The PDK used here is ASAP7 with modified .lib files: the timing, capacitance and power values were changed, while the .lef, .gds and wire RC files are unchanged. All results below are for the modified .lib, and differ from what the original PDK gives.

`src/rtl/demux1to16_buffered.sv`:
```
// demux1to16_buffered: steers one WIDTH-bit stream to 16 buffered channels.
// Each channel is a one-entry register with a valid/ready handshake.
// Optional macro DEMUX_BCAST_EN adds the in_bcast port for broadcast writes.
// Ports:
//   clk, reset          - rising-edge clock, synchronous active-high reset
//   in_data/in_sel      - byte to route and its destination channel
//   in_valid/in_ready   - producer handshake
//   out_data/out_valid  - channel k data at [k*WIDTH +: WIDTH], valid bit k
//   out_ready           - consumer k takes its byte
//   occupancy           - number of full channels (0..16)
//   in_bcast            - load all channels (DEMUX_BCAST_EN only)
module demux1to16_buffered #(
    parameter int WIDTH = 8
) (
    input  logic                clk,
    input  logic                reset,
    input  logic [WIDTH-1:0]    in_data,
    input  logic [3:0]          in_sel,
    input  logic                in_valid,
    output logic                in_ready,
    output logic [16*WIDTH-1:0] out_data,
    output logic [15:0]         out_valid,
    input  logic [15:0]         out_ready,
`ifdef DEMUX_BCAST_EN
    input  logic                in_bcast,
`endif
    output logic [4:0]          occupancy
);

    logic [15:0] drain;
    logic [15:0] free;
    logic [15:0] load;
    logic [15:0] valid_nxt;
    logic [4:0]  occ_nxt;
    logic        accept;

    always_comb begin
        drain  = out_valid & out_ready;
        // A channel can take a byte if empty or being drained this cycle.
        free   = ~out_valid | out_ready;
        load   = '0;
`ifdef DEMUX_BCAST_EN
        // Broadcast needs every channel free at once; select is ignored.
        in_ready = in_bcast ? (&free) : free[in_sel];
        accept   = in_valid & in_ready;
        if (accept) begin
            if (in_bcast) begin
                load = '1;
            end else begin
                load[in_sel] = 1'b1;
            end
        end
`else
        in_ready = free[in_sel];
        accept   = in_valid & in_ready;
        if (accept) begin
            load[in_sel] = 1'b1;
        end
`endif
        valid_nxt = (out_valid & ~drain) | load;
        // Count only real transitions: fills of empty channels and
        // drains that are not refilled in the same cycle.
        occ_nxt = occupancy;
        for (int k = 0; k < 16; k++) begin
            if (load[k] && !out_valid[k]) begin
                occ_nxt = occ_nxt + 5'd1;
            end
            if (drain[k] && !load[k]) begin
                occ_nxt = occ_nxt - 5'd1;
            end
        end
    end

    always_ff @(posedge clk) begin
        if (reset) begin
            out_valid <= '0;
            out_data  <= '0;
            occupancy <= '0;
        end else begin
            out_valid <= valid_nxt;
            occupancy <= occ_nxt;
            for (int k = 0; k < 16; k++) begin
                if (load[k]) begin
                    out_data[k*WIDTH +: WIDTH] <= in_data;
                end
            end
        end
    end

endmodule

```
`config.mk`:
```
export PLATFORM = asap7
export DESIGN_NAME = demux1to16_buffered
export DESIGN_NICKNAME = d
export VERILOG_FILES = /design/src/rtl/demux1to16_buffered.sv
export SDC_FILE = /design/constraint.sdc
export NUM_CORES = 1
export LEC_CHECK = 0
export BC_NLDM_LIB_FILES = /design/modified/asap7sc7p5t_AO_RVT_FF_nldm_211120.lib /design/modified/asap7sc7p5t_INVBUF_RVT_FF_nldm_220122.lib /design/modified/asap7sc7p5t_OA_RVT_FF_nldm_211120.lib /design/modified/asap7sc7p5t_SIMPLE_RVT_FF_nldm_211120.lib /design/modified/asap7sc7p5t_SEQ_RVT_FF_nldm_220123.lib
export BUFFER_PORTS_ARGS = -buffer_cell BUFx4_ASAP7_75t_R
export CAP_MARGIN = 20
export CORE_UTILIZATION = 33
export CORNER = BC
export CTS_CLUSTER_DIAMETER = 20
export DETAILED_ROUTE_END_ITERATION = 16
export PLACE_DENSITY = 0.64
export SYNTH_ARGS = -nofsm -noshare
export SYNTH_HDL_FRONTEND = slang
export SYNTH_SLANG_ARGS = --single-unit
```
`constraint.sdc`:
```
# times in ps, capacitances in fF
create_clock -name clk -period 950 [get_ports clk]
set_input_delay 47.5 -clock clk [delete_from_list [all_inputs] [get_ports clk]]
set_output_delay 47.5 -clock clk [all_outputs]
set_load 1 [all_outputs]
```
`asap7_excerpts/config.mk`:
```
# Excerpt of asap7/config.mk
# A value set with ?= is a default, which the design's own settings replace.
export DONT_USE_CELLS          = *x1p*_ASAP7* *xp*_ASAP7*
export DONT_USE_CELLS          += SDF* ICG*
export PLACE_DENSITY ?= 0.60
export MIN_ROUTING_LAYER       ?= M2
export MIN_CLK_ROUTING_LAYER   ?= M4
export MAX_ROUTING_LAYER       ?= M7
```
`asap7_excerpts/tech.lef`:
```
# Excerpt of asap7/lef/asap7_tech_1x_201209.lef
LAYER M2
  TYPE ROUTING ;
  DIRECTION HORIZONTAL ;
  WIDTH 0.018 ;
  PITCH 0.045 0.036 ;
END M2
LAYER M3
  TYPE ROUTING ;
  DIRECTION VERTICAL ;
  PITCH 0.036 ;
  WIDTH 0.018 ;
END M3
LAYER M4
  TYPE ROUTING ;
  DIRECTION HORIZONTAL ;
  PITCH 0.048 ;
  WIDTH 0.024 ;
END M4
LAYER M5
  TYPE ROUTING ;
  DIRECTION VERTICAL ;
  PITCH 0.048 ;
  WIDTH 0.024 ;
END M5
LAYER M6
  TYPE ROUTING ;
  DIRECTION HORIZONTAL ;
  PITCH 0.064 ;
  WIDTH 0.032 ;
END M6
LAYER M7
  TYPE ROUTING ;
  DIRECTION VERTICAL ;
  PITCH 0.064 ;
  WIDTH 0.032 ;
  TYPE ROUTING ;
  DIRECTION VERTICAL ;
END M7
# Excerpt of asap7/lef/asap7sc7p5t_28_R_1x_220121a.lef
SITE asap7sc7p5t
  CLASS CORE ;
  SIZE 0.054 BY 0.270 ;
END asap7sc7p5t
```
`asap7_excerpts/setRC.tcl`:
```
# Excerpt of asap7/setRC.tcl
# kohm/um and fF/um, for estimates until the routed wires are extracted.
set_layer_rc -layer M2 -resistance 4.62311E-02 -capacitance 1.84542E-01
set_layer_rc -layer M3 -resistance 3.63251E-02 -capacitance 1.53955E-01
set_layer_rc -layer M4 -resistance 2.03083E-02 -capacitance 1.89434E-01
set_layer_rc -layer M5 -resistance 1.93005E-02 -capacitance 1.71593E-01
set_layer_rc -layer M6 -resistance 1.18619E-02 -capacitance 1.76146E-01
set_layer_rc -layer M7 -resistance 1.25311E-02 -capacitance 1.47030E-01
set_wire_rc -signal -resistance 3.23151E-02 -capacitance 1.73323E-01
set_wire_rc -clock -resistance 5.13971E-02 -capacitance 1.44549E-01
```
`asap7_excerpts/modified/cells.lib`:
```
/* Modified .lib (not the original ASAP7 values) */
/* Excerpt of the modified library that the flow read. Cells: for some kinds of gate, the type with
   the most total area after synthesis (run 1). It also covers part of the worst setup path after
   synthesis (run 1). Some of that path's arcs have their delay table, with only the index points
   near the path's slews and loads. Where several tables fit an arc's edges, the slowest sets its
   delay; tables that set no delay on this path are left out. The other tables are samples, cut to
   their first index points. Units and nominal conditions, the same in each file, are given once.
   Other cells, attributes and tables are omitted. */
/* /design/modified/asap7sc7p5t_AO_RVT_FF_nldm_211120.lib (modified) */
library (asap7sc7p5t_AO_RVT_FF_nldm_211120) {
  delay_model : table_lookup;
  capacitive_load_unit (1,ff);
  leakage_power_unit : "1pW";
  time_unit : "1ps";
  voltage_unit : "1V";
  input_threshold_pct_fall : 50;
  input_threshold_pct_rise : 50;
  nom_voltage : 0.77;
  output_threshold_pct_fall : 50;
  output_threshold_pct_rise : 50;
  slew_lower_threshold_pct_fall : 10;
  slew_lower_threshold_pct_rise : 10;
  slew_upper_threshold_pct_fall : 90;
  slew_upper_threshold_pct_rise : 90;
  lu_table_template (delay_template_7x7_x1) {
    variable_1 : input_net_transition;
    variable_2 : total_output_net_capacitance;
  }
  power_lut_template (power_template_7x7_x1) {
    variable_1 : input_transition_time;
    variable_2 : total_output_net_capacitance;
  }
  cell (AO21x1_ASAP7_75t_R) {
    area : 0.08748;
    leakage_power () {
      value : 81.1949;
    }
    pin (Y) {
      direction : output;
      function : "(A1 * A2) + (B)";
      max_capacitance : 46.08;
      internal_power () {
        related_pin : "B";
        when : "(!A1 * !A2)";
        rise_power (power_template_7x7_x1) {
          index_1 ("5, 10");
          index_2 ("0.72, 1.44, 2.88");
          values ( \
            "0.161932, 0.16955, 0.176156", \
            "0.154157, 0.160425, 0.167263" \
          );
        }
      }
    }
    pin (A1) {
      direction : input;
      capacitance : 0.75641;
    }
    pin (A2) {
      direction : input;
      capacitance : 0.773691;
    }
    pin (B) {
      direction : input;
      capacitance : 0.774045;
    }
  }
  cell (AOI22x1_ASAP7_75t_R) {
    area : 0.1458;
    pin (Y) {
      direction : output;
      function : "(!A1 * !B1) + (!A1 * !B2) + (!A2 * !B1) + (!A2 * !B2)";
      max_capacitance : 46.08;
      timing () {
        related_pin : "A1";
        timing_sense : negative_unate;
        timing_type : combinational;
        when : "(A2 * !B1 * B2)";
        cell_rise (delay_template_7x7_x1) {
          index_1 ("5, 10, 20");
          index_2 ("2.88, 5.76, 11.52");
          values ( \
            "19.7197, 29.6681, 49.5033", \
            "21.8665, 31.8032, 51.5788", \
            "26.0508, 36.0866, 55.9265" \
          );
        }
      }
    }
    pin (A1) {
      direction : input;
      capacitance : 1.46267;
    }
    pin (A2) {
      direction : input;
      capacitance : 1.62865;
    }
    pin (B1) {
      direction : input;
      capacitance : 1.34589;
    }
    pin (B2) {
      direction : input;
      capacitance : 1.52324;
    }
  }
}
/* /design/modified/asap7sc7p5t_INVBUF_RVT_FF_nldm_220122.lib (modified) */
library (asap7sc7p5t_INVBUF_RVT_FF_nldm_211120) {
  lu_table_template (delay_template_7x7_x1) {
    variable_1 : input_net_transition;
    variable_2 : total_output_net_capacitance;
  }
  cell (BUFx2_ASAP7_75t_R) {
    area : 0.0729;
    leakage_power () {
      value : 77.411;
    }
    pin (Y) {
      direction : output;
      function : "A";
      max_capacitance : 92.16;
      timing () {
        related_pin : "A";
        timing_sense : positive_unate;
        timing_type : combinational;
        cell_rise (delay_template_7x7_x1) {
          index_1 ("5, 10, 20, 40");
          index_2 ("2.88, 5.76");
          values ( \
            "25.4449, 32.3348", \
            "28.0256, 34.9196", \
            "32.5923, 39.4689", \
            "38.9491, 45.8484" \
          );
        }
      }
    }
    pin (A) {
      direction : input;
      capacitance : 0.634746;
    }
  }
  cell (INVx1_ASAP7_75t_R) {
    area : 0.04374;
    leakage_power () {
      value : 50.8813;
    }
    pin (Y) {
      direction : output;
      function : "!A";
      max_capacitance : 46.08;
      timing () {
        related_pin : "A";
        timing_sense : negative_unate;
        timing_type : combinational;
        cell_rise (delay_template_7x7_x1) {
          index_1 ("5, 10, 20");
          index_2 ("0.72, 1.44");
          values ( \
            "7.05284, 9.73459", \
            "9.05991, 12.0182", \
            "11.9003, 15.8298" \
          );
        }
      }
    }
    pin (A) {
      direction : input;
      capacitance : 0.909342;
    }
  }
}
/* /design/modified/asap7sc7p5t_OA_RVT_FF_nldm_211120.lib (modified) */
library (asap7sc7p5t_OA_RVT_FF_nldm_211120) {
  lu_table_template (delay_template_7x7_x1) {
    variable_1 : input_net_transition;
    variable_2 : total_output_net_capacitance;
  }
  power_lut_template (power_template_7x7_x1) {
    variable_1 : input_transition_time;
    variable_2 : total_output_net_capacitance;
  }
  cell (OA211x2_ASAP7_75t_R) {
    area : 0.11664;
    leakage_power () {
      value : 167.002;
    }
    pin (Y) {
      direction : output;
      function : "(A1 * B * C) + (A2 * B * C)";
      max_capacitance : 92.16;
      internal_power () {
        related_pin : "C";
        when : "(!A1 * A2 * B)";
        rise_power (power_template_7x7_x1) {
          index_1 ("5, 10, 20");
          index_2 ("1.44, 2.88, 5.76");
          values ( \
            "0.220103, 0.225857, 0.234713", \
            "0.218061, 0.223621, 0.232553", \
            "0.215528, 0.220225, 0.222964" \
          );
        }
      }
    }
    pin (A1) {
      direction : input;
      capacitance : 0.654811;
    }
    pin (A2) {
      direction : input;
      capacitance : 0.690207;
    }
    pin (B) {
      direction : input;
      capacitance : 0.528791;
    }
    pin (C) {
      direction : input;
      capacitance : 0.541186;
    }
  }
  cell (OA21x2_ASAP7_75t_R) {
    area : 0.10206;
    pin (Y) {
      direction : output;
      function : "(A1 * B) + (A2 * B)";
      max_capacitance : 92.16;
      timing () {
        related_pin : "A2";
        timing_sense : positive_unate;
        timing_type : combinational;
        cell_rise (delay_template_7x7_x1) {
          index_1 ("10, 20, 40");
          index_2 ("1.44, 2.88, 5.76");
          values ( \
            "23.5615, 27.1669, 33.3667", \
            "27.4327, 31.0287, 37.2314", \
            "32.729, 36.4189, 42.7187" \
          );
        }
      }
    }
    pin (A1) {
      direction : input;
      capacitance : 0.748212;
    }
    pin (A2) {
      direction : input;
      capacitance : 0.784673;
    }
    pin (B) {
      direction : input;
      capacitance : 0.769948;
    }
  }
}
/* /design/modified/asap7sc7p5t_SIMPLE_RVT_FF_nldm_211120.lib (modified) */
library (asap7sc7p5t_SIMPLE_RVT_FF_nldm_250407) {
  lu_table_template (delay_template_7x7) {
    variable_1 : input_net_transition;
    variable_2 : total_output_net_capacitance;
  }
  cell (AND2x2_ASAP7_75t_R) {
    area : 0.08748;
    cell_leakage_power : 74.0255;
    leakage_power () {
      value : 74.0255;
    }
    pin (Y) {
      direction : output;
      function : "(A * B)";
      max_capacitance : 92.16;
    }
    pin (A) {
      direction : input;
      capacitance : 0.853946;
    }
    pin (B) {
      direction : input;
      capacitance : 0.871287;
    }
  }
  cell (AND2x4_ASAP7_75t_R) {
    area : 0.1458;
    pin (Y) {
      direction : output;
      function : "(A * B)";
      max_capacitance : 184.32;
      timing () {
        related_pin : "A";
        timing_sense : positive_unate;
        timing_type : combinational;
        cell_rise (delay_template_7x7) {
          index_1 ("20, 40");
          index_2 ("2.88, 5.76");
          values ( \
            "26.9366, 30.9586", \
            "30.821, 34.9211" \
          );
        }
      }
    }
    pin (A) {
      direction : input;
      capacitance : 1.70372;
    }
    pin (B) {
      direction : input;
      capacitance : 1.64182;
    }
  }
  cell (NAND2x1_ASAP7_75t_R) {
    area : 0.08748;
    cell_leakage_power : 67.181;
    leakage_power () {
      value : 67.181;
    }
    pin (Y) {
      direction : output;
      function : "(!A) + (!B)";
      max_capacitance : 46.08;
      timing () {
        related_pin : "A";
        timing_sense : negative_unate;
        timing_type : combinational;
        cell_rise (delay_template_7x7) {
          index_1 ("5, 10, 20");
          index_2 ("0.72, 1.44, 2.88");
          values ( \
            "8.68553, 10.9281, 15.2872", \
            "10.5213, 12.7772, 17.166", \
            "13.7696, 16.4538, 21.0157" \
          );
        }
      }
    }
    pin (A) {
      direction : input;
      capacitance : 1.15451;
    }
    pin (B) {
      direction : input;
      capacitance : 1.15619;
    }
  }
  cell (NOR2x1_ASAP7_75t_R) {
    area : 0.08748;
    cell_leakage_power : 49.5427;
    leakage_power () {
      value : 49.5427;
    }
    pin (Y) {
      direction : output;
      function : "(!A * !B)";
      max_capacitance : 46.08;
      timing () {
        related_pin : "A";
        timing_sense : negative_unate;
        timing_type : combinational;
        cell_fall (delay_template_7x7) {
          index_1 ("20, 40");
          index_2 ("0.72, 1.44");
          values ( \
            "10.7685, 13.0528", \
            "13.8616, 16.8677" \
          );
        }
      }
    }
    pin (A) {
      direction : input;
      capacitance : 1.07855;
    }
    pin (B) {
      direction : input;
      capacitance : 1.09315;
    }
  }
  cell (OR3x1_ASAP7_75t_R) {
    area : 0.08748;
    cell_leakage_power : 72.0786;
    leakage_power () {
      value : 72.0786;
    }
    pin (Y) {
      direction : output;
      function : "(A) + (B) + (C)";
      max_capacitance : 46.08;
      timing () {
        related_pin : "C";
        timing_sense : positive_unate;
        timing_type : combinational;
        cell_fall (delay_template_7x7) {
          index_1 ("10, 20");
          index_2 ("2.88, 5.76");
          values ( \
            "36.7921, 46.69", \
            "39.0606, 48.9671" \
          );
        }
      }
    }
    pin (A) {
      direction : input;
      capacitance : 0.732138;
    }
    pin (B) {
      direction : input;
      capacitance : 0.686769;
    }
    pin (C) {
      direction : input;
      capacitance : 0.72382;
    }
  }
  cell (XNOR2x2_ASAP7_75t_R) {
    area : 0.16038;
    cell_leakage_power : 240.809;
    leakage_power () {
      value : 240.809;
    }
    pin (Y) {
      direction : output;
      function : "(A * B) + (!A * !B)";
      max_capacitance : 92.16;
    }
    pin (A) {
      direction : input;
      capacitance : 1.53678;
    }
    pin (B) {
      direction : input;
      capacitance : 1.44036;
    }
  }
  cell (XOR2x2_ASAP7_75t_R) {
    area : 0.16038;
    pin (Y) {
      direction : output;
      function : "(A * !B) + (!A * B)";
      max_capacitance : 92.16;
      timing () {
        related_pin : "A";
        timing_sense : non_unate;
        timing_type : combinational;
        cell_rise (delay_template_7x7) {
          index_1 ("10, 20");
          index_2 ("1.44, 2.88, 5.76");
          values ( \
            "26.9587, 29.8002, 34.6286", \
            "29.7591, 32.6029, 37.4343" \
          );
        }
      }
    }
    pin (A) {
      direction : input;
      capacitance : 1.41407;
    }
    pin (B) {
      direction : input;
      capacitance : 1.53607;
    }
  }
}
/* /design/modified/asap7sc7p5t_SEQ_RVT_FF_nldm_220123.lib (modified) */
library (asap7sc7p5t_SEQ_RVT_FF_nldm_220123) {
  lu_table_template (delay_template_7x7) {
    variable_1 : input_net_transition;
    variable_2 : total_output_net_capacitance;
  }
  power_lut_template (passive_power_template_7x1) {
    variable_1 : input_transition_time;
  }
  cell (DFFHQNx1_ASAP7_75t_R) {
    area : 0.2916;
    leakage_power () {
      value : 117.544;
    }
    pin (QN) {
      direction : output;
      function : "IQN";
      max_capacitance : 46.08;
      timing () {
        related_pin : "CLK";
        timing_sense : non_unate;
        timing_type : rising_edge;
        cell_rise (delay_template_7x7) {
          index_1 ("5, 10, 20");
          index_2 ("0.72, 1.44, 2.88");
          values ( \
            "54.0078, 59.3379, 68.0526", \
            "56.5245, 61.7909, 70.5155", \
            "60.6267, 65.96, 74.6731" \
          );
        }
      }
    }
    pin (CLK) {
      direction : input;
      capacitance : 0.673393;
      internal_power () {
        when : "(!D * !QN)";
        fall_power (passive_power_template_7x1) {
          index_1 ("5, 10");
          values ( \
            "0.773734, 0.767489" \
          );
        }
      }
    }
    pin (D) {
      direction : input;
      capacitance : 0.801542;
    }
    ff (IQN,IQNN) {
      clocked_on : "CLK";
      next_state : "!D";
    }
  }
}
```
(results with the modified .lib)
# Cells and area after synthesis (run 1), for the excerpt's cell types
# lib_cell n total_area_um2
set synth_cells_by_type {}
lappend synth_cells_by_type {DFFHQNx1 149 43.448}
lappend synth_cells_by_type {OA211x2 151 17.613}
lappend synth_cells_by_type {AO21x1 161 14.084}
lappend synth_cells_by_type {INVx1 170 7.436}
lappend synth_cells_by_type {XNOR2x2 44 7.057}
lappend synth_cells_by_type {NAND2x1 73 6.386}
lappend synth_cells_by_type {OR3x1 59 5.161}
lappend synth_cells_by_type {BUFx2 62 4.520}
lappend synth_cells_by_type {AND2x2 49 4.287}
lappend synth_cells_by_type {OA21x2 40 4.082}
lappend synth_cells_by_type {NOR2x1 28 2.449}
lappend synth_cells_by_type {XOR2x2 14 2.245}
lappend synth_cells_by_type {AOI22x1 4 0.583}
lappend synth_cells_by_type {AND2x4 2 0.292}
lappend synth_cells_by_type {{other types (31)} 292 34.394}
lappend synth_cells_by_type {total 1298 154.038}

# Worst setup path after synthesis (run 1), arc by arc
# OpenSTA, ideal clock, no wires.
dict set report synth_path_start {
  kind {reg-to-reg}
  launch_clk_at_ps 0.0
}
# lib_cell arc edges input_transition_ps load_fF arc_delay_ps
set synth_arcs {}
lappend synth_arcs {DFFHQNx1 {CLK -> QN} {rise -> rise} 0.0 0.63 50.9}
lappend synth_arcs {BUFx2 {A -> Y} {rise -> rise} 19.3 5.71 39.0}
lappend synth_arcs {NOR2x1 {A -> Y} {rise -> fall} 33.6 1.33 15.2}
lappend synth_arcs {OR5x1 {D -> Y} {fall -> fall} 16.7 4.10 60.3}
lappend synth_arcs {BUFx6f {A -> Y} {fall -> fall} 38.2 7.07 38.4}
lappend synth_arcs {AOI22x1 {A1 -> Y} {fall -> rise} 17.7 3.01 25.5}
lappend synth_arcs {XNOR2x2 {A -> Y} {rise -> fall} 40.4 3.70 38.1}
lappend synth_arcs {OR3x1 {C -> Y} {fall -> fall} 15.9 4.26 42.9}
lappend synth_arcs {AO21x1 {A2 -> Y} {fall -> fall} 34.5 4.44 40.8}
lappend synth_arcs {AO21x2 {A2 -> Y} {fall -> fall} 34.1 3.81 38.5}
lappend synth_arcs {OA211x2 {C -> Y} {fall -> fall} 19.6 2.20 47.4}
lappend synth_arcs {OR4x2 {D -> Y} {fall -> fall} 18.7 5.35 55.6}
lappend synth_arcs {{[4 not listed]} n/a n/a n/a n/a n/a}
lappend synth_arcs {AO21x2 {A1 -> Y} {fall -> fall} 22.8 5.51 39.4}
lappend synth_arcs {AO21x1 {A1 -> Y} {fall -> fall} 24.6 3.24 36.1}
lappend synth_arcs {AO22x1 {A1 -> Y} {fall -> fall} 26.3 0.53 30.4}
lappend synth_arcs {OA211x2 {C -> Y} {fall -> fall} 10.2 3.47 46.3}
lappend synth_arcs {AND2x2 {B -> Y} {fall -> fall} 23.2 1.39 31.1}
lappend synth_arcs {OR3x1 {A -> Y} {fall -> fall} 12.8 1.53 30.6}
lappend synth_arcs {XOR2x2 {B -> Y} {fall -> rise} 16.9 3.45 33.4}
lappend synth_arcs {XOR2x2 {A -> Y} {rise -> rise} 16.2 5.03 35.1}
lappend synth_arcs {AND2x4 {A -> Y} {rise -> rise} 20.9 2.07 26.0}
lappend synth_arcs {OA21x2 {A2 -> Y} {rise -> rise} 11.8 2.07 25.9}
lappend synth_arcs {OA21x2 {A1 -> Y} {rise -> rise} 15.5 0.74 25.0}
lappend synth_arcs {OA21x2 {A1 -> Y} {rise -> rise} 9.8 0.80 22.8}
dict set report synth_capture {
  t_arrival_ps 1024.6
  required_ps 925.6
  setup_slack_ps -99.0
}

(results with the modified .lib)
==> results of run 1 <==
kinds of logic (layout without fill, tap and decap cells):
group | Yosys count | count (layout)
DFF | 149 | 149
buffers and inverters | 252 | 659
and+or+nand+nor | 394 | 394
xor gates and xnor gates | 60 | 60
AOI/OAI and AO/OA | 443 | 443
path summary, 6_finish.rpt:
check,from,to,slack [ps],cells after the start
setup / recovery,out_valid[1],occupancy[4],-61,26
hold / removal,out_ready[8],out_valid[8],13,5
setup reg to reg,out_valid[1],occupancy[4],-61,26
hold reg to reg,out_data[80],out_data[80],85,2
routing by layer:
layer  vias to the layer above  wire, µm  global-route usage
M5                           0        75             0.01372
M4                         109       486             0.04028
M7                           -         0                   0
M2                        7338      1693              0.2135
M3                         810      2087              0.1874
M6                           0         0                   0
M1                        5357         -                   -
sequential cells by signal (all words and copies together) (netlist names):
signal / flops
out_data: 128
out_valid: 16
occupancy: 5
layout make-up:
| type | count | area, µm² |
|---|---|---|
| Fill cell | 2344 | 257.6 |
| Multi-Input combinational cell | 897 | 96.64 |
| Sequential cell | 149 | 43.46 |
| Timing Repair Buffer | 456 | 42.75 |
| Inverter | 171 | 7.538 |
| Clock buffer | 20 | 5.657 |
| Tap cell | 158 | 4.607 |
| Clock inverter | 12 | 1.341 |
cell usage in the layout (no fill, tap or decap), types with 8 or more instances in the layout:
| cell type | instances |
|---|---|
| AO21x1_ASAP7_75t_R | 157 |
| NAND3x1_ASAP7_75t_R | 19 |
| BUFx3_ASAP7_75t_R | 227 |
| OAI21x1_ASAP7_75t_R | 17 |
| OR3x1_ASAP7_75t_R | 55 |
| DFFHQNx1_ASAP7_75t_R | 148 |
| OR4x1_ASAP7_75t_R | 17 |
| OR5x1_ASAP7_75t_R | 16 |
| AND4x1_ASAP7_75t_R | 8 |
| INVx1_ASAP7_75t_R | 169 |
| BUFx6f_ASAP7_75t_R | 14 |
| AO21x2_ASAP7_75t_R | 8 |
| AND2x2_ASAP7_75t_R | 49 |
| BUFx2_ASAP7_75t_R | 36 |
| AO211x2_ASAP7_75t_R | 8 |
| BUFx16f_ASAP7_75t_R | 16 |
| XOR2x2_ASAP7_75t_R | 14 |
| AND3x1_ASAP7_75t_R | 42 |
| XNOR2x2_ASAP7_75t_R | 44 |
| AND5x1_ASAP7_75t_R | 9 |
| OA21x2_ASAP7_75t_R | 40 |
| NOR2x1_ASAP7_75t_R | 28 |
| BUFx4_ASAP7_75t_R | 182 |
| OR2x2_ASAP7_75t_R | 49 |
| OA211x2_ASAP7_75t_R | 151 |
| NAND2x1_ASAP7_75t_R | 73 |
| AOI21x1_ASAP7_75t_R | 27 |
| AOI211x1_ASAP7_75t_R | 11 |
| OR3x2_ASAP7_75t_R | 10 |
power groups by stage:
stage	logic, mW	clock network (mW)	registers [mW]
global placement	0.470	0	0.276
finish	0.483	0.388	0.265
floorplan	0.334	0	0.275
detailed placement	0.474	0	0.276
global route	0.500	0.400	0.266
CTS	0.484	0.390	0.265
worst max-delay path: stages, from the launching register on:
cell	delay, ps
DFFHQNx1_ASAP7_75t_R	74
BUFx3_ASAP7_75t_R	43
INVx1_ASAP7_75t_R	23
AND2x2_ASAP7_75t_R	39
AO22x1_ASAP7_75t_R	37
AND3x2_ASAP7_75t_R	42
OR3x1_ASAP7_75t_R	25
AND2x2_ASAP7_75t_R	34
AND4x2_ASAP7_75t_R	60
OAI21x1_ASAP7_75t_R	26
AND3x1_ASAP7_75t_R	39
AND3x1_ASAP7_75t_R	31
OR5x2_ASAP7_75t_R	64
AND3x1_ASAP7_75t_R	33
OR3x2_ASAP7_75t_R	40
AND3x1_ASAP7_75t_R	30
OR3x1_ASAP7_75t_R	43
AO22x1_ASAP7_75t_R	31
OA211x2_ASAP7_75t_R	46
AND2x2_ASAP7_75t_R	31
OR3x1_ASAP7_75t_R	31
XOR2x2_ASAP7_75t_R	32
XOR2x2_ASAP7_75t_R	34
AND2x4_ASAP7_75t_R	26
OA21x2_ASAP7_75t_R	26
OA21x2_ASAP7_75t_R	25
OA21x2_ASAP7_75t_R	23
what timing repair did:
item	in CTS	in global routing
resized for setup	7	2
setup buffers	4	0
hold endpoints to repair	92	0
hold buffers	36	0
setup endpoints to repair	2	3
pin swaps	8	1
==> summary.md, run 1 <==
The run finished, with violations left. The final reports fail on setup timing. The logs give 79 for the number of placement rows and 0.08978 for the remaining max-slew budget at the tightest pin. Dividing the detail-routed via count by the number of cells gives 7.308. The die footprint came out at 557.2 µm².

The worst setup path is of the reg2reg kind. Sequential cell fraction of total power: 0.233. After detailed placement, the design holds a cell count of 1791.

The logs give 0.5832 for the final estimated routing congestion in global placement and 1 for the Yosys warning count. Synthesis inferred 149 register bits. With fillers left out, the area of the finished cells amounts to 202.0 µm². In the routed design, unresolved DRC markers number 0.

The max-cap check violation count is 0, and the sum of net half-perimeters after detailed placement is 3338 µm. STA classifies the critical path startpoint as a flip-flop. For the share of the core filled with cells in the final layout, the log shows 0.4395. Wires add up to 4342 µm.

The kind of end point of the critical path is a flip-flop. Setup repair after global routing could not meet its margin everywhere. The post-route minimum period came out at 1011 ps. The logs give 6692 µm for the wire length of the first global-routing pass and 1723 for the final layout net count. The total grt overflow was 0; the synthesized net count was 1329. The distinct cell type count of the synthesized netlist is 45. The width of the chip was 23.61 µm; the final-report max-slew violation count was 0. For this run, the leading register cell type out of synthesis is DFFHQNx1_ASAP7_75t_R.

STA puts the critical path data arrival time at 1113 ps. TritonCTS built the clock tree. The synthesized design spends more area on one cell type than any other, namely DFFHQNx1_ASAP7_75t_R. Setup violations remaining at the end of the flow were counted as 2. The share of the clock period used by the worst path works out to 1.065. The async set-reset flop share out of synthesis came out at 0. The peak clock frequency supported by timing was 988.7 MHz; the routed length per instance was 2.331 µm. The clock root buffer is BUFx8_ASAP7_75t_R.

The tools report the maximum vdd drop as 2541 µV. Synthesis handed over a netlist of 1298 instances. The first detailed-routing pass took 4 iterations. The final critical-path setup slack is -61.38 ps, and the number of I/O port buffers is 180.

The clock tree skew after final layout was 15.26 ps; the total standard cell area after synthesis was 154.0 µm². The routed layout has 13.61k vias. The clock net in this run drives a total of 149 sinks.

For this design the total switching power over the nets is 373.5 µW. The run gives 762.6 µW as the cell internal power dissipation. Count of antenna diodes in the layout: 0. The tools report the H-tree depth reported by CTS as 4. The synthesized area per cell was 0.1187 µm²; the non-filler instance count after layout was 1863. The pin slew with the least headroom to its limit was 291.3 ps.

The tools report the static leakage power as 166.7 nW. Yosys instantiated no cell more often than INVx1_ASAP7_75t_R. Clock tree synthesis inserted a total of 17 buffers. The tools report the via count of the first global-routing pass as 12.37k.

Summing internal, switching and leakage power gives 1.136 mW. The longest clock path from root to sink contains 2 buffers. The proportion of total power due to net switching was 0.3287.

The number of top-level design ports was 181; the register clock-pin slew on the reported worst setup and hold paths was 22 ps. The tools report the share of total power in combinational logic as 0.425. The total area inside the core boundary comes to 459.6 µm². The area fraction of the dominant cell type after synthesis is 0.2821, and the aggregate global-route resource usage is 0.09351. The hold violation count in the final report came out at 0. For the critical path required time, the log shows 1052 ps.

The detailed router finished its first iteration with 321 violations. Timing analysis after detailed placement gives a worst setup slack of -97.11 ps. The commonest cells after synthesis are INVx1_ASAP7_75t_R, AO21x1_ASAP7_75t_R, OA211x2_ASAP7_75t_R, DFFHQNx1_ASAP7_75t_R, NAND2x1_ASAP7_75t_R. After synthesis, the largest family of logic cells by area is compound AO/OA/AOI/OAI gates.

The XOR/XNOR share of the synthesized area was 0.06266; the fraction of final layout cells sized beyond drive strength 1 was 0.5179. The number of antenna-violating nets in the routed design came out at 0. The complex-gate fraction of the synthesized area is 0.3166. The run gives 0.3352 as the effective utilization at floorplan.

The tools report the hold slack as 13.35 ps. By area the synthesized netlist is led by DFFHQNx1_ASAP7_75t_R, OA211x2_ASAP7_75t_R, AO21x1_ASAP7_75t_R. The share of synthesized area occupied by flip-flops and latches is 0.2821. The area fraction in and, or, nand and nor cells after synthesis is 0.2464, and the largest driver fanout on the critical path is 6. From synthesis to final layout, the design area changed by 31.13%. After routing, the total negative slack on setup checks comes to -98.93 ps. The areal power density over the cells is 5626 nW/µm², and the placed cell area is 191.8 µm².

The clock group share of total power is 0.342. The min-delay analysis places its worst path in the category in2reg. The area share of fa/ha/maj cells after synthesis came out at 0. The latest clock arrival within the worst-skew pair is 118 ps.

From bottom edge to top edge, the die measures 23.61 µm. The tools report the maximum number of pins on one net before global-route repair as 128.
Power figures use the tool's default switching activity.
==> run 2, diff against run 1 <==
Settings changed: GPL_TIMING_DRIVEN from default to 0.
(results with the modified .lib)
==> run 2 against run 1 <==
  * The flow still finishes with violations (setup timing)
  * Clock-buffer cell count rose by 1
  * Hold slack lost 9.2 ps
  * Die area did not move
  * Critical path depth stayed put
  * Clock skew shrank 6.7 ps
  * Utilization is 2.7 points lower
==> summary.md, run 2 (same netlist as run 1, synthesis figures left out) <==
The run finished, with violations left. The final reports fail on setup timing. Number of buffers inserted during clock tree synthesis: 17.

Largest register by flop count: out_data. The final layout contains routed wiring with a total length of 4369 µm. The tools report the final layout net count as 1593. Summed over all cells, the static leakage comes to 152.1 nW. Non-filler instance count after layout: 1728.

The aggregate global-route resource usage came out at 0.09121. Summed over all layers, the global routing overflow is 0. The tools report the die footprint as 557.2 µm². The tools report the final-report max-slew violation count as 0. The register with the most flip-flops in the layout has 128 of them.

Based on the critical path, the design can be clocked at up to 965.5 MHz. The remaining max-slew budget at the tightest pin was 0.7134. For the wire length of the first global-routing pass, the log shows 6425 µm. Most frequent standard cell in the layout excluding fill and tap cells: BUFx4_ASAP7_75t_R. Input and output buffers added on the ports amount to 176. The max-cap check violation count was 0. In this run, the number of DRC markers left after iteration 0 of detailed routing was 278. The total power after layout was 1.037 mW. The final critical-path setup slack is -85.73 ps, and the via count of the first global-routing pass is 11.66k. Clock tree synthesis selected as its root buffer the cell BUFx8_ASAP7_75t_R. The hold violation count in the final report was 0; the post-route M2 wirelength was 1611 µm. The tightest min-delay check is of the in2reg type. The share of the clock period used by the worst path came out at 1.090.

The areal power density over the cells is 5468 nW/µm². Worst setup path category: reg2reg. The pin slew with the least headroom to its limit is 91.70 ps, and the number of antenna-violating nets in the routed design is 0.

The tools report the kind of end point of the critical path as a flip-flop. The worst path arrival time was 1122 ps. The H-tree was split into 4 levels. For the number of DRC violations after detailed routing, the log shows 0. OpenSTA, run right after detailed placement, puts the worst setup slack at -160.1 ps.

The run gives 1036 ps as the critical path required time. The clock reaches the later pin of the worst-skew pair after 108 ps. The first TritonRoute pass finished after 4 iterations. The effective utilization at floorplan is 0.3352. The logs give 2137 µm for the sum of M3 wire segment lengths after detailed routing and 0.4128 for the share of the core filled with cells in the final layout. The routed length per instance came out at 2.528 µm. 181 I/O pins were placed. TritonCTS built the clock tree. Setup repair after global routing could not meet its margin everywhere. The largest registers in the layout are out_data: 128 flops, out_valid: 16 flops, occupancy: 5 flops.

Summed over all nets, wire length on M4 after detailed routing comes to 507 µm. In this run the vertical extent of the chip is 23.61 µm. VDD sags by at most 2325 µV.

Clock-pin slew was measured on the worst setup and hold paths at 18 ps. The run gives 2 as the maximum buffer depth of the clock tree. The width of the chip came out at 23.61 µm. The run gives 149 as the CTS sink count. Setup violations remaining at the end of the flow were counted as 2. The area of the core was 459.6 µm². After floorplanning, the core was divided into 79 placement rows.

The sum of net half-perimeters after detailed placement was 3430 µm; the average vias per placed instance was 7.660. The fraction of final layout cells sized beyond drive strength 1 came out at 0.4822. The number of instances in the placed design is 1632.

STA classifies the critical path startpoint as a flip-flop. The number of antenna diodes in the final layout is 0. For the finished layout, the period the worst path requires is 1036 ps. The largest driver fanout on the critical path was 6. At the end of routability-driven placement, the weighted congestion stood at 0.5760. Counting the fill cells in the layout gives 2272. The relative area change from synthesis to final layout was 23.16%; the clock tree skew after final layout was 8.590 ps. The routed layout has 13.24k vias. The maximum number of pins on one net before global-route repair came out at 17. The top cell types in the final layout, fill and taps aside, are BUFx4_ASAP7_75t_R, INVx1_ASAP7_75t_R, AO21x1_ASAP7_75t_R.
## run 2: cell types whose count changed in the layout (fill, tap and decap cells not counted), moves of 3 or more
cell | before | now
BUFx2_ASAP7_75t_R | 36 | 87
AND3x2_ASAP7_75t_R | 6 | 3
OR3x2_ASAP7_75t_R | 10 | 13
AND2x2_ASAP7_75t_R | 49 | 46
BUFx3_ASAP7_75t_R | 227 | 48
INVx5_ASAP7_75t_R | 7 | 0
BUFx4_ASAP7_75t_R | 182 | 178
INVx2_ASAP7_75t_R | 1 | 4
OR3x1_ASAP7_75t_R | 55 | 52
AND2x4_ASAP7_75t_R | 2 | 5
BUFx4f_ASAP7_75t_R | 0 | 5
## run 2: repair_timing
item / CTS / global route
setup buffers: 29 / 12
resized for setup: 15 / 18
hold buffers: 31 / 0
pin swaps: 40 / 17
endpoints found under the setup margin: 3 / 3
hold endpoints to repair: 47 / 0
## run 2: final cells by class
cell class / instances / area (µm²) / share of cell area
buffer: 78 / 6.619 / 0.03489
sequential: 149 / 43.49 / 0.2292
clock buffer: 21 / 5.803 / 0.03059
multi-input combinational: 897 / 97.37 / 0.5132
inverter: 171 / 7.509 / 0.03958
tap: 158 / 4.607 / 0.02429
clock inverter: 6 / 0.3937 / 0.002075
timing repair buffer: 248 / 23.93 / 0.1261
## run 2: worst paths after layout
check	start	to	slack, ps	cells after the start
max	out_valid[1]	occupancy[4]	-86	26
min	out_ready[11]	out_valid[11]	4	4
max reg2reg	out_valid[1]	occupancy[4]	-86	26
min reg2reg	out_valid[8]	out_valid[8]	84	2
## run 2: power breakdown
part           switching [mW]  total (mW)  leakage [nW]  internal, mW
registers             0.00506       0.266          19.2         0.261
clock network           0.121       0.358          5.53         0.236
logic                   0.215       0.414           127         0.199
total                   0.341        1.04           152         0.696
## run 2: worst max-delay path: stages, from the launching register on
cell	delay, ps
DFFHQNx1_ASAP7_75t_R	78
NOR2x1_ASAP7_75t_R	16
OR5x1_ASAP7_75t_R	62
BUFx6f_ASAP7_75t_R	36
AO22x2_ASAP7_75t_R	32
AND3x4_ASAP7_75t_R	40
OR3x1_ASAP7_75t_R	36
AND2x2_ASAP7_75t_R	34
AND4x2_ASAP7_75t_R	39
OR3x2_ASAP7_75t_R	45
AND3x1_ASAP7_75t_R	35
AND3x1_ASAP7_75t_R	32
OR5x1_ASAP7_75t_R	57
AO21x2_ASAP7_75t_R	42
AND3x1_ASAP7_75t_R	29
OR3x2_ASAP7_75t_R	46
AND2x4_ASAP7_75t_R	36
OA211x2_ASAP7_75t_R	40
OA211x2_ASAP7_75t_R	40
XNOR2x2_ASAP7_75t_R	35
XNOR2x1_ASAP7_75t_R	26
XOR2x2_ASAP7_75t_R	35
XOR2x2_ASAP7_75t_R	33
AND2x4_ASAP7_75t_R	25
OA21x2_ASAP7_75t_R	26
OA21x2_ASAP7_75t_R	26
OA21x2_ASAP7_75t_R	25
## run 2: layer usage
layer | GRT usage | up-vias | part of all wire
M3 | 0.1860 | 835 | 0.49
M7 | 0 | - | 0
M1 | - | 5090 | -
M4 | 0.03730 | 125 | 0.12
M6 | 0 | 0 | 0
M2 | 0.2024 | 7184 | 0.37
M5 | 0.01775 | 2 | 0.026
## run 2: per-stage QoR
stage / setup TNS (ps) / hold slack, ps / area [µm²]
after floorplan: -116.6 / 57.94 / 154.2
after global placement: -312.4 / 79.62 / 176.8
after detailed placement: -321.5 / 79.56 / 176.8
after CTS: -154.0 / 0.3688 / 188.2
after global routing: -199.9 / 2.536 / 189.7
final: -156.2 / 4.112 / 189.7
==> run 3, diff against run 2 <==
Settings changed: SETUP_SLACK_MARGIN from default to 50.0.
(results with the modified .lib)
==> run 3 against run 2 <==
  * The flow still finishes with violations (setup timing)
  * Global-route usage rose by 0.11 points
  * Routed wire length did not move
  * Flip-flop and latch count did not move
  * Register-to-register slack got worse by 3 ps
  * Clock skew rose by 0.16 ps
  * Critical path type unchanged
  * Largest power group unchanged
==> summary.md, run 3 (same netlist as run 1, synthesis figures left out) <==
The number of antenna-violating nets in the routed design was 0; the register clock-pin slew on the reported worst setup and hold paths was 20 ps. The hold violation count in the final report was 0. The top cell types in the final layout, fill and taps aside, are BUFx4_ASAP7_75t_R, INVx1_ASAP7_75t_R, AO21x1_ASAP7_75t_R.

STA classifies the critical path endpoint as a flip-flop. TritonCTS built the clock tree. The flip-flop count of the largest register, all copies and words added is 128. The tools report the kind of start point of the critical path as a flip-flop. The tightest min-delay check is of the in2reg type. The post-route minimum period was 1039 ps; the largest driver fanout on the critical path was 5. After detailed routing, the number of vias per cell comes to 7.599.

The worst hold path begins at out_ready[12]. The width of the chip came out at 23.61 µm. The routed length on M4 is 554 µm, and the delay of the slowest critical-path stage is 61 ps. The logs give 4369 µm for the routed wire length and 1606 µm for the post-route M2 wirelength. The share of the clock period used by the worst path is 1.094.

The share of the core filled with cells in the final layout was 0.4163. During placement, the flow inserted port buffers numbering 176. The later pin in the worst-skew pair is clocked with a latency of 109 ps. In this run, placement finished with an instance count of 1632. Entering global routing, the biggest net connects 17 pins. The logs give 13.22k for the via count of the routed design and 0 for the count of antenna diodes in the layout.

The run gives 962.6 MHz as the peak clock frequency supported by timing. The wire-length estimate of the detail-placed layout is 3422 µm. Dividing the detail-routed wire length by the instance count gives 2.512 µm. Ranked by flip-flop count, first place goes to out_data. The number of fillers in the final layout is 2267. The logs give 0 for the final-report max-slew violation count and 1129 ps for the worst path arrival time. The finished layout holds 1739 standard cells, fillers aside. From synthesis to final layout, the design area changed by 24.21%. For the H-tree depth reported by CTS, the log shows 4. Setup repair after global routing could not meet its margin everywhere. The run gives 0.09230 as the aggregate global-route resource usage. The run finished, with violations left. For the final routed database, the setup TNS stands at -171.8 ps. The logs give 6532 µm for the wire length of the first global-routing pass and 557.2 µm² for the die footprint.

In the routed design, unresolved DRC markers number 0. The first detailed-routing pass ran for 4 iterations. Most frequent standard cell in the layout excluding fill and tap cells: BUFx4_ASAP7_75t_R. The highest-delay cell along the critical path was OR5x1_ASAP7_75t_R. The tools report the final critical-path setup slack as -88.83 ps.

The largest registers in the layout are out_data: 128 flops, out_valid: 16 flops, occupancy: 5 flops. The total power after layout came out at 1.060 mW. For the final database, setup skew stands at 8.750 ps. The logs give 1040 ps for the critical path required time and 0 for the total grt overflow. Counting the buffers created by CTS gives 17. 181 I/O pins were placed. For the effective utilization at floorplan, the log shows 0.3352.

For the count of endpoints failing setup in the final report, the log shows 2. The detailed router finished its first iteration with 323 violations. The pin slew with the least headroom to its limit is 92.55 ps. In the detailed route, the total length drawn on M3 is 2125 µm.

Timing analysis after detailed placement gives a worst setup slack of -159.4 ps. At the end of the flow, the number of nets in the layout was 1599. Counting every sink on the clock net gives 149. The core region is 459.6 µm². Clock tree synthesis selected as its root buffer the cell BUFx8_ASAP7_75t_R.

The tools report the via count of the first global-routing pass as 11.85k. The final reports fail on setup timing. The congestion estimate from routability-driven global placement came to 0.5804.

Max-cap violations in this run came to 0. The tools report the launching point of the worst reg2reg path as out_valid[1]. The remaining max-slew budget at the tightest pin is 0.7108. The worst setup path category was reg2reg.

In this run the core area contains 79 standard-cell rows. The die is 23.61 µm tall. The maximum vdd drop was 1987 µV; the fraction of final layout cells sized beyond drive strength 1 was 0.4877. The run gives 154.0 nW as the static leakage power. The maximum buffer depth of the clock tree is 2. The areal power density over the cells is 5540 nW/µm².

The beginning of the critical path was out_valid[1].
-- run 3: changes by cell type in the layout (fill, tap and decap cells not counted), moves of 2 or more --
cell and change:
AND3x1_ASAP7_75t_R -2, AND3x2_ASAP7_75t_R +2, AND5x1_ASAP7_75t_R -2, AND5x2_ASAP7_75t_R +2, AO21x1_ASAP7_75t_R -2, AO21x2_ASAP7_75t_R +2, BUFx6f_ASAP7_75t_R +8, INVx2_ASAP7_75t_R +2
INVx3_ASAP7_75t_R +3
-- run 3: timing repair --
item / in CTS / in global routing
gates resized for setup: 33 / 3
hold endpoints to repair: 48 / 2
hold buffers: 30 / 2
pin swaps: 42 / 9
setup endpoints to repair: 3 / 3
setup buffers: 39 / 4
-- run 3: metal layers --
| metal | vias to the layer above | part of all wire | global-route usage |
|---|---|---|---|
| M1 | 5108 | - | - |
| M2 | 7212 | 0.37 | 0.1985 |
| M3 | 788 | 0.49 | 0.1910 |
| M4 | 107 | 0.13 | 0.04333 |
| M5 | 0 | 0.019 | 0.01566 |
| M6 | 0 | 0 | 0 |
| M7 | - | 0 | 0 |
-- run 3: path summary, 6_finish.rpt --
path,endpoint,slack (ps),cells after the start
setup reg to reg,occupancy[4],-89,27
setup / recovery,occupancy[4],-89,27
hold / removal,out_valid[12],2,4
hold reg to reg,out_data[83],85,2
-- run 3: metrics by stage --
stage                     instance area [µm²]  hold slack, ps
after floorplan                         154.4           57.94
after global placement                  177.0           80.35
after detailed placement                177.0           80.29
after CTS                               190.7          0.1540
after global routing                    191.3         0.06199
final                                   191.3           1.741
-- run 3: power breakdown --
| part | switching (mW) | total, mW | leakage (nW) | internal (mW) |
|---|---|---|---|---|
| Clock | 0.129 | 0.374 | 5.92 | 0.245 |
| Sequential | 0.00498 | 0.266 | 19.2 | 0.261 |
| Combinational | 0.215 | 0.420 | 129 | 0.205 |
-- run 3: worst max-delay path: cells and delay by family (launching register included) --
kind	cells	cell delay, ps
AO/OA/AOI/OAI	10	319
buffers and inverters	2	66
flip-flops	1	61
XOR/XNOR	5	171
AND/OR/NAND/NOR	10	394
-- run 3: area by class of cell --
cell class | instances | area, µm² | share of cell area
plain buffers | 81 | 7.144 | 0.03734
clock buffers | 22 | 5.992 | 0.03132
clock inverters | 10 | 0.6415 | 0.003353
inverters | 171 | 7.509 | 0.03924
multi-input cells | 897 | 97.73 | 0.5108
flip-flops and latches | 149 | 43.48 | 0.2272
well taps | 158 | 4.607 | 0.02408
repair buffers | 251 | 24.23 | 0.1266
